==> src/rtl/mdu_scheduler.sv <==
// mdu_scheduler: round-robin arbitration of NREQ execute lanes onto one shared
// iterative multiply/divide unit, with a start/done handshake toward the MDU and
// a single-entry commit register toward the commit stage.
module mdu_scheduler #(
    parameter int NREQ = 4,
    parameter int DSTW = 7,
    parameter int OPW  = 4
) (
    input  logic                       clk,
    input  logic                       reset,
    input  logic                       flush,
    input  logic [NREQ-1:0]            req_valid,
    input  logic [NREQ-1:0][OPW-1:0]   req_op,
    input  logic [NREQ-1:0][63:0]      req_a,
    input  logic [NREQ-1:0][63:0]      req_b,
    input  logic [NREQ-1:0][DSTW-1:0]  req_dst,
    output logic [NREQ-1:0]            req_grant,
    output logic                       mdu_start,
    output logic [OPW-1:0]             mdu_op,
    output logic [63:0]                mdu_a,
    output logic [63:0]                mdu_b,
    input  logic                       mdu_done,
    input  logic [63:0]                mdu_result,
    output logic                       cmt_valid,
    output logic [63:0]                cmt_data,
    output logic [DSTW-1:0]            cmt_dst,
    input  logic                       cmt_ready,
    output logic                       busy
);

    localparam int PW = (NREQ > 1) ? $clog2(NREQ) : 1;

    typedef enum logic [2:0] {
        IDLE,
        START,
        WAIT,
        HOLD,
        DRAIN
    } state_t;

    state_t          state;
    state_t          state_nx;
    logic [PW-1:0]   rr_ptr;
    logic [PW-1:0]   pick_idx;
    logic            pick_found;
    logic            grant_fire;

    // Round-robin search: first valid lane starting at rr_ptr, wrapping modulo NREQ.
    always_comb begin : arb_search
        int cand;
        // NOTE: every always_comb output gets a default before any branch, so no
        // path can leave it unassigned and infer a latch.
        cand       = 0;
        pick_found = 1'b0;
        pick_idx   = '0;
        for (int i = 0; i < NREQ; i++) begin
            cand = int'(rr_ptr) + i;
            if (cand >= NREQ) begin
                cand = cand - NREQ;
            end
            if (!pick_found && req_valid[cand]) begin
                pick_found = 1'b1;
                pick_idx   = PW'(cand);
            end
        end
    end

    // A lane is consumed only from IDLE, and a flush suppresses it.
    assign grant_fire = (state == IDLE) && !flush && pick_found;
    assign req_grant  = grant_fire ? (NREQ'(1) << pick_idx) : '0;

    // Next-state logic; flush takes priority over every other transition.
    always_comb begin
        state_nx = state;
        case (state)
            IDLE: begin
                if (grant_fire) begin
                    state_nx = START;
                end
            end
            START: begin
                state_nx = flush ? IDLE : WAIT;
            end
            WAIT: begin
                if (flush) begin
                    // A result arriving together with the flush is simply dropped.
                    state_nx = mdu_done ? IDLE : DRAIN;
                end else if (mdu_done) begin
                    state_nx = HOLD;
                end
            end
            HOLD: begin
                // mdu_done here is a protocol error and is deliberately ignored.
                if (flush || cmt_ready) begin
                    state_nx = IDLE;
                end
            end
            DRAIN: begin
                // The killed operation's done retires the MDU; a flush alone
                // keeps waiting, as the MDU has not finished yet.
                if (mdu_done) begin
                    state_nx = IDLE;
                end
            end
            default: begin
                state_nx = IDLE;
            end
        endcase
    end

    // State register and round-robin pointer.
    always_ff @(posedge clk or negedge reset) begin
        if (!reset) begin
            state  <= IDLE;
            rr_ptr <= '0;
        end else begin
            // NOTE: sequential state uses non-blocking assignments so every flop
            // samples pre-edge values regardless of statement order.
            state <= state_nx;
            if (grant_fire) begin
                rr_ptr <= (pick_idx == PW'(NREQ - 1)) ? '0 : pick_idx + PW'(1);
            end
        end
    end

    // Operand latch on grant and result capture on a clean completion.
    always_ff @(posedge clk or negedge reset) begin
        if (!reset) begin
            // NOTE: these are a handful of flops, not a memory array, so clearing
            // them in reset is cheap and keeps the MDU/commit buses deterministic.
            mdu_op   <= '0;
            mdu_a    <= '0;
            mdu_b    <= '0;
            cmt_dst  <= '0;
            cmt_data <= '0;
        end else begin
            if (grant_fire) begin
                mdu_op  <= req_op[pick_idx];
                mdu_a   <= req_a[pick_idx];
                mdu_b   <= req_b[pick_idx];
                cmt_dst <= req_dst[pick_idx];
            end
            if ((state == WAIT) && mdu_done && !flush) begin
                cmt_data <= mdu_result;
            end
        end
    end

    // Handshake and status outputs decoded from the state.
    assign mdu_start = (state == START) && !flush;
    assign cmt_valid = (state == HOLD);
    assign busy      = (state != IDLE);

endmodule

==> config.mk <==
export PLATFORM = ihp-sg13g2
export DESIGN_NAME = mdu_scheduler
export DESIGN_NICKNAME = d
export VERILOG_FILES = /design/src/rtl/mdu_scheduler.sv
export SDC_FILE = /design/constraint.sdc
export NUM_CORES = 1
export LEC_CHECK = 0
export BUFFER_PORTS_ARGS = -buffer_cell sg13g2_buf_4
export CORE_AREA = 20 20 269 272
export DETAILED_ROUTE_END_ITERATION = 7
export DIE_AREA = 0 0 289 292
export PLACE_DENSITY = 0.7
export SYNTH_ARGS = -nofsm -noshare
export SYNTH_HDL_FRONTEND = slang
export SYNTH_SLANG_ARGS = --single-unit
export TNS_END_PERCENT = 50
==> constraint.sdc <==
create_clock -name clk -period 1.83 [get_ports clk]
set_clock_uncertainty 0.1 [all_clocks]
set_input_delay 0.366 -clock clk [delete_from_list [all_inputs] [get_ports clk]]
set_output_delay 0.366 -clock clk [all_outputs]
set_load 0.02 [all_outputs]
==> results of run 1 <==
[repair_timing]
item	4_1_cts	5_1_grt
endpoints found under the setup margin	13	51
gates resized for setup	8	14
gates cloned	0	0
setup buffers	4	12
pin swaps	3	7
[metal layers]
| layer | up-vias | track usage (%) | wire [microns] | share of wire [%] |
|---|---|---|---|---|
| Metal1 | 7303 | - | - | - |
| Metal2 | 7495 | 33.6 | 46200 | 45 |
| Metal3 | 539 | 27.3 | 51400 | 51 |
| Metal4 | 18 | 0.436 | 3870 | 3.8 |
| Metal5 | - | 0 | 156 | 0.15 |
[power by group]
group	switching (mW)	internal, mW	total (mW)
clock network	1.42	2.41	3.83
registers	0.946	9.07	10.0
logic	5.64	5.90	11.5
[path summary, 6_finish.rpt]
kind | end | depth (start not counted)
worst max-delay path | req_grant[2] | 7
worst min-delay path | state[2]$_DFFE_PN0P_ | 2
worst max register to register | mdu_op[3]$_DFFE_PN0P_ | 9
worst min register to register | mdu_a[60]$_DFFE_PN0P_ | 2
max in group asynchronous | mdu_a[19]$_DFFE_PN0P_ | 3
min in group asynchronous | mdu_a[27]$_DFFE_PN0P_ | 1
[cells in the mapped netlist (4+ instances only)]
cell type / n
buf_8: 35
nor2b_1: 7
buf_4: 19
nand2_1: 4
buf_2: 88
o21ai_1: 196
dfrbpq_1: 208
nand3b_1: 90
nor3_1: 7
a22oi_1: 139
nor2_1: 9
a21oi_1: 10
inv_1: 145
a221oi_1: 141
buf_1: 13
mux2_1: 204
[final cells by class]
| type | count | share of cell area [%] |
|---|---|---|
| timing repair buffer | 1190 | 41.0 |
| multi-input combinational | 819 | 27.3 |
| sequential | 208 | 26.1 |
| clock buffer | 33 | 3.56 |
| inverter | 146 | 2.04 |
[logic make-up after synthesis]
group,Yosys count,synth area share (%)
AOI/OAI and AO/OA,488,23.0
buffers and inverters,303,12.2
DFF,208,43.0
muxes,204,15.6
and+or+nand+nor,127,6.21
[flip-flops by register name (all words and copies together), names as in the netlist]
name,flops
mdu_op,4
cmt_data,64
mdu_b,64
mdu_a,64
rr_ptr,2
cmt_dst,7
state,3
[through the flow]
| step | instances | area, sq um | power [mW] | hold slack [ns] |
|---|---|---|---|---|
| finish | 2396 | 39000 | 25.4 | 0.107 |
| global placement | 2344 | 37400 | 21.2 | 0.187 |
| detailed placement | 2348 | 37400 | 21.4 | 0.191 |
| floorplan | 1330 | 23700 | 15.6 | 0.234 |
| global route | 2396 | 39000 | 26.4 | 0.0663 |
| CTS | 2384 | 38900 | 25.2 | 0.0781 |
[critical path, cell delays in order, from the launching register on]
cell      delay (ns)
dfrbpq_2        0.22
buf_8           0.09
nor2b_2         0.10
a221oi_1        0.12
buf_8           0.11
buf_16          0.07
nor4_2          0.17
buf_4           0.16
==> metrics.txt, run 1 <==
status=complete, no violations; pre-CTS WS=-0.302 ns; most common cell after layout, fill and taps aside=buf_4; First DRT Iteration DRCs=between 1000 and 1500; DRC viols=0; Ports=839; max-fanout violation count=0; reg-to-reg slack, setup=about 0.050 ns; RR Startpoint=rr_ptr[1]$_DFFE_PN0P_; ys flop type=dfrbpq_1; Final Hold Viols=0; initial antenna violation count=0; gr usage total=between 10% and 20%; sequential area share after synthesis=43.0%; filler instances=slightly below 3000; grt ovf=0; crit path DAT=roughly 1.4 ns; Final Worst Setup Slack=0.0142 ns; CTS root buffer=buf_8; number of CTS-inserted buffers=31; Crit Path Class=reg2out; PortBufs=between 800 and 900; nets=between 3000 and 4000; CP max FO=6; Netlist cell types=27; Yosys top cell area share=between 40% and 50%; Hold-fix buffers, CTS=0; fin util=roughly 64%; Pre-Repair DR Iteration Count=5; CTS Sinks=between 200 and 250; Inserted Diodes=0; Worst-Margin Slew=0.291 ns; Slew Viols, Final=0; routed wire length=between 100 and 150 mm; global-route wire length before repair=140 mm; die height=around 290 microns; starting density of the core=38.8%; drt wl/cell=approximately 42 microns; H-tree depth=2; Relative slew margins=approximately nine tenths; LEAKAGE=roughly 1800 nW; largest net degree at the start of global routing=9; most frequent cells in the layout=855 x buf_4, 222 x buf_1, 205 x dfrbpq_1; vias in the first global route=15781; GPL Wtd Cong=between 0.6 and 0.7; CTS tree=done; later-pin clock latency in the skew report=around 0.31 ns; Die ar.=0.0844 sq mm; Yosys top cell by area=dfrbpq_1; largest buffer count on any clock path=3; CP startpoint kind=flip-flop; Die X=a little under 300 microns; pwr dens=around 650 mW/mm^2; Setup Total Neg Slack=0 ns; HP Class=in2reg; fraction of layout cells with a size suffix above 1=about 42%; Setup crit end kind=output pin; Synth Net Count=~2000; Reg clk slew, reported paths=roughly 0.03 ns; post-route ant nets=0; Max rail drop VDD=about 0.018 V; area of the multi-input gates=0.0107 sq mm; Vias/cell=around 6.4; synth warn=1; number of core rows=between 60 and 70; Via Count=15355; Worst Setup SP=rr_ptr[1]$_DFFE_PN0P_; register area=roughly 0.01 sq mm; fin crit period=around 1.8 ns; Tapcell Cnt=0; syn_area_per_cell=approximately 18 sq um; register bit total from synthesis=between 200 and 250; Core Box Area=~0.061 sq mm; fin crit share=99.2%; Syn-to-layout area delta=64.8%; unrepaired setup endpoints after global routing=true; FMAX=about 550 MHz; Syn Inst Count=about 1300; worst path required time=1.36 ns; Final setup viols=0; max cap viols=0; post-DP HPWL=roughly 90 mm; Area contributors post-synth=dfrbpq_1 43%, mux2_1 16%, a221oi_1 8.6%; synthesized cell area=approximately 0.024 sq mm; Worst Hold Launch=mdu_done
Power figures use the tool's default switching activity.
==> inputs of run 2 (changes only) <==
Settings changed: REMOVE_ABC_BUFFERS from default to 1.
==> metrics.txt, run 2 (synthesized netlist as in run 1, its figures left out) <==
largest net degree at the start of global routing=9 (unchanged); Worst Hold Launch=mdu_done; Worst Path Buf+Inv=3 (-1); WL Metal4=3.86 mm (-0.28%); R2R cell count=9 (unchanged); Final setup viols=0 (unchanged); total power=25.1 mW (-1.1%); CP peak stage delay=0.22 ns (about the same); starting density of the core=38.8% (unchanged); Tapcell Cnt=0 (unchanged); critical-path cell list=or2_1 -> or4_1 -> buf_8 -> buf_1 -> nor3_2 -> buf_4; Inserted Diodes=0 (unchanged); cell family with most CP delay=simple AND/OR/NAND/NOR gates; Setup crit end kind=output pin; most common cell after layout, fill and taps aside=buf_4; Syn-to-layout area delta=63.3%; Design Area, Final=0.0387 sq mm (-0.91%); Die X=289 microns (unchanged); GPL Wtd Cong=0.717 (+3.1%); Reg clk slew, reported paths=0.03 ns (about the same); pwr dens=649 mW/mm^2 (-0.22%); gr usage total=15.0% (-0.21 points); initial antenna violation count=0 (unchanged); vias in the first global route=15682 (-0.63%); area post-placement=0.0371 sq mm (-0.74%); largest buffer count on any clock path=3 (unchanged); First DRT Iteration DRCs=1213 (+18%); CP startpoint kind=flip-flop; Core Box Area=0.0611 sq mm (unchanged); number of CTS-inserted buffers=31 (unchanged); worst path required time=1.36 ns (about the same); global-route wire length before repair=137 mm (-2.0%); post-DP HPWL=87.6 mm (-1.5%); pre-CTS WS=-0.106 ns (+0.197 ns); critical-path cell with the highest stage delay=or4_1; Crit Path Class=reg2out; HP Class=in2reg; Die ar.=0.0844 sq mm (unchanged); max cap viols=0 (unchanged); CTS Sinks=208 (unchanged); Metal2 Wirelength=44.1 mm (-4.5%); Hold Path End=state[2]$_DFFE_PN0P_; Final Worst Setup Slack=0.0680 ns (+0.0539 ns); Slew Viols, Final=0 (unchanged); Non-Filler Instances=2399 (+0.13%); fin crit share=96.3% (-2.9 points); CP max FO=6 (unchanged); Worst-Margin Slew=0.338 ns (+0.0469 ns); PortBufs=838 (unchanged); grt ovf=0 (unchanged); post-route ant nets=0 (unchanged); fin crit period=1.76 ns (-0.0539 ns); crit path DAT=1.30 ns (-0.05 ns); Metal3 wire length=51.6 mm (+0.47%); DRC viols=0 (unchanged); Worst Setup SP=state[2]$_DFFE_PN0P_; Hold-fix buffers, CTS=0 (unchanged); CTS root buffer=buf_8; Final Hold Viols=0 (unchanged); Via Count=15055 (-2.0%); Pre-Repair DR Iteration Count=5 (unchanged); final hold slack=0.105 ns (-0.00188 ns); H-tree depth=2 (unchanged); routed wire length=99.8 mm (-1.8%); nets=3028 (+0.099%); # placed instances=2354 (+0.26%); drt wl/cell=41.6 microns (-1.9%); CTS tree=done; Max rail drop VDD=0.0143 V (-20%); RR Endpoint=mdu_a[33]$_DFFE_PN0P_; die height=292 microns (unchanged); number of core rows=65 (unchanged); hold path depth=2 (unchanged); top flop regs=cmt_data x64, mdu_a x64, mdu_b x64; reg-to-reg slack, setup=0.11 ns (+0.06 ns); Relative slew margins=86.5% (-1.9 points); max-fanout violation count=0 (unchanged); status=complete, no violations; Ports=839 (unchanged); later-pin clock latency in the skew report=0.31 ns (about the same); fraction of layout cells with a size suffix above 1=41.3% (-1.0 points); Vias/cell=6.28 (-2.1%); FMAX=568 MHz (+3.1%); most frequent cells in the layout=851 x buf_4, 245 x buf_1, 205 x dfrbpq_1; RR Startpoint=rr_ptr[1]$_DFFE_PN0P_; LEAKAGE=1800 nW (+0.63%)
[run 2: worst max-delay path by stage]
stage,end,slack (ns),cells after the start
6_report,req_grant[3],0.07,6
5_1_grt,req_grant[1],-0.009,7
4_1_cts,req_grant[1],-0.01,7
3_5_place_dp,mdu_b[3]$_DFFE_PN0P_,-0.11,11
3_3_place_gp,mdu_b[55]$_DFFE_PN0P_,0.04,9
2_1_floorplan,req_grant[2],-8.14,3
[run 2: where the power goes]
group / switching, mW / total, mW / internal [mW]
Clock: 1.39 / 3.80 / 2.41
Sequential: 0.874 / 9.94 / 9.07
Combinational: 5.58 / 11.4 / 5.78
[run 2: metal layers]
metal,vias up,share of wire (%),GRT usage [%]
Metal1,7305,-,-
Metal3,484,52,27.6
Metal2,7248,44,32.0
Metal5,-,0.19,0.0485
Metal4,18,3.9,0.631
[run 2: area by class of cell]
cell class                 count  area, sq um
clock buffer                  33         1390
fill                        2966        22400
timing repair buffer        1193        15600
multi-input combinational    819        10700
sequential                   208        10200
inverter                     146          797
[run 2: timing repair]
action                     CTS  global route
setup endpoints to repair    2            18
resized for setup            4            10
setup buffers                1            11
pin swaps                    0             4
[run 2: metrics by stage]
step | utilization [%] | setup TNS [ns]
3_3_place_gp | 60.7 | 0
2_1_floorplan | - | -1081.79
3_5_place_dp | 60.8 | -2.89
4_1_cts | 63.1 | -0.0104
5_1_grt | 63.3 | -0.0179
6_report | 63.3 | 0
[run 2: worst register-to-register path: cells and delay by family (launching register included)]
kind	cells	stage delay (ns)
buf+inv	4	0.54
compound gates	3	0.38
flops	1	0.23
mux	1	0.23
simple gates	1	0.11
==> inputs of run 3 (changes only) <==
Settings changed: ABC_AREA from default to 1, CORE_AREA 20 20 269 272 to 20 20 266 269, DIE_AREA 0 0 289 292 to 0 0 286 289.
==> metrics.txt, run 3 <==
syn_area_per_cell=14.1 sq um (-21%); CTS Sinks=208 (unchanged); CP startpoint kind=flip-flop; RR Startpoint=rr_ptr[0]$_DFFE_PN0P_; Die ar.=0.0827 sq mm (-2.1%); Vias/cell=5.83 (-7.1%); Final Hold Viols=0 (unchanged); Reg clk slew, reported paths=0.03 ns (about the same); Yosys top cell by area=dfrbpq_1; Worst Hold Launch=mdu_result[34]; sequential area share after synthesis=44.2% (+1.2 points); largest net degree at the start of global routing=9 (unchanged); failing checks=negative setup slack; DRC viols=0 (unchanged); vias in the first global route=16616 (+6.0%); post-route ant nets=0 (unchanged); HP Class=in2reg; grt ovf=0 (unchanged); CTS root buffer=buf_8; Design Area, Final=0.0399 sq mm (+3.2%); GPL Wtd Cong=0.682 (-4.9%); Area contributors post-synth=dfrbpq_1 44%, nand3_1 13%, a21oi_1 8.7%; Core Box Area=0.0604 sq mm (-1.2%); unrepaired setup endpoints after global routing=true; gr usage total=15.3% (+0.30 points); crit path DAT=1.53 ns (+0.23 ns); Worst Setup SP=rr_ptr[0]$_DFFE_PN0P_; max cap viols=0 (unchanged); routed wire length=99.9 mm (about the same); final hold slack=0.143 ns (+0.0378 ns); R2R cell count=19 (+10); Via Count=15761 (+4.7%); status=finished, violations left; fraction of layout cells with a size suffix above 1=42.3% (+1.1 points); Syn Inst Count=1631 (+23%); later-pin clock latency in the skew report=0.30 ns (about the same); H-tree depth=2 (unchanged); fin util=66.1% (+2.8 points); # placed instances=2649 (+13%); Post-synth top cells=342 x nand3_1, 265 x nand2_1, 222 x a21oi_1; Final setup viols=129 (+129); initial antenna violation count=0 (unchanged); synthesized cell area=0.0231 sq mm (-2.7%); most frequent cell after synthesis=nand3_1; Crit Path Class=reg2out; filler instances=2970 (+0.13%); CP max FO=8 (+2); Ports=839 (unchanged); Inserted Diodes=0 (unchanged); largest buffer count on any clock path=3 (unchanged); post-DP HPWL=87.0 mm (-0.73%); area post-placement=0.0376 sq mm (+1.3%); Syn-to-layout area delta=73.2%; Slew Viols, Final=0 (unchanged); most frequent cells in the layout=868 x buf_4, 342 x nand3_1, 250 x nand2_1; register bit total from synthesis=208 (unchanged); area of the multi-input gates=0.0116 sq mm (+8.9%); most common cell after layout, fill and taps aside=buf_4; Die X=286 microns (-1.0%); Yosys top cell area share=44.2% (+1.2 points); die height=289 microns (-1.0%); CTS tree=done; Relative slew margins=89.0% (+2.4 points); Final Worst Setup Slack=-0.163 ns (-0.231 ns); number of CTS-inserted buffers=31 (unchanged); number of core rows=65 (unchanged); nets=3331 (+10%); fin crit share=109% (+13 points); Netlist cell types=24 (-11%); hold path depth=2 (unchanged); worst path required time=1.36 ns (about the same); top flop regs=cmt_data x64, mdu_a x64, mdu_b x64; Tapcell Cnt=0 (unchanged); global-route wire length before repair=139 mm (+1.1%); Pre-Repair DR Iteration Count=5 (unchanged); ys flop type=dfrbpq_1; Non-Filler Instances=2702 (+13%); drt wl/cell=37.0 microns (-11%); Setup crit end kind=output pin; max-fanout violation count=0 (unchanged); register area=0.0102 sq mm (about the same); FMAX=502 MHz (-12%); PortBufs=838 (unchanged); synth warn=1 (unchanged); starting density of the core=38.2% (-0.62 points); First DRT Iteration DRCs=840 (-31%); fin crit period=1.99 ns (+0.231 ns); Hold-fix buffers, CTS=0 (unchanged); Worst-Margin Slew=0.277 ns (-0.0612 ns)
[run 3: cells by family (layout without fill, tap and decap cells)]
group                     Yosys count  in the layout  share of synthesized area [%]
AOI/OAI and AO/OA                 228            228                           8.99
xor gates and xnor gates            2              2                          0.126
buffers and inverters             151           1222                           6.82
DFF                               208            208                           44.2
muxes                              64             64                           5.04
and+or+nand+nor                   978            978                           34.8
[run 3: cell type report]
| class | count | share of cell area, % |
|---|---|---|
| clock buffers | 33 | 3.48 |
| inverters | 18 | 0.273 |
| multi-input cells | 1272 | 29.1 |
| flip-flops and latches | 208 | 25.5 |
| repair buffers | 1171 | 41.7 |
[run 3: repair_timing]
action                     in CTS  in global routing
gates cloned                    0                  0
setup endpoints to repair      30                143
pin swaps                      12                 19
setup buffers                  16                  4
gates resized for setup        89                 56
[run 3: per-stage QoR]
step,worst slack (ns),setup TNS [ns]
finish,-0.163,-8.42
global route,-0.282,-26.99
CTS,-0.167,-4.84
detailed placement,-0.284,-12.79
global placement,-0.118,-5.20
floorplan,-4.97,-750.20
[run 3: routing by layer]
| metal | track usage (%) | wire length (microns) | up-vias | part of all wire [%] |
|---|---|---|---|---|
| Metal5 | 0 | 150 | - | 0.15 |
| Metal2 | 33.6 | 46400 | 7464 | 46 |
| Metal3 | 26.9 | 48800 | 501 | 49 |
| Metal1 | - | - | 7788 | - |
| Metal4 | 1.34 | 4550 | 8 | 4.6 |
[run 3: critical path, cell delays in order, from the launching register on]
cell      delay, ns
dfrbpq_2       0.20
buf_8          0.09
xor2_1         0.18
nor2_2         0.07
nor2_2         0.08
nand3_1        0.10
nor2b_2        0.15
buf_8          0.11
nor3_2         0.13
buf_8          0.11
[run 3: final timing paths]
kind | endpoint | slack (ns)
max in group asynchronous | cmt_data[5]$_DFFE_PN0P_ | 0.87
min in group asynchronous | mdu_a[2]$_DFFE_PN0P_ | 0.30
worst max register to register | mdu_a[31]$_DFFE_PN0P_ | -0.13
worst max-delay path | req_grant[3] | -0.16
worst min-delay path | cmt_data[34]$_DFFE_PN0P_ | 0.14
worst min register to register | state[1]$_DFFE_PN0P_ | 0.20
Power of run 3 is not shown: default switching activity piles up to over one toggle a cycle in this logic, so the estimate is an artifact.
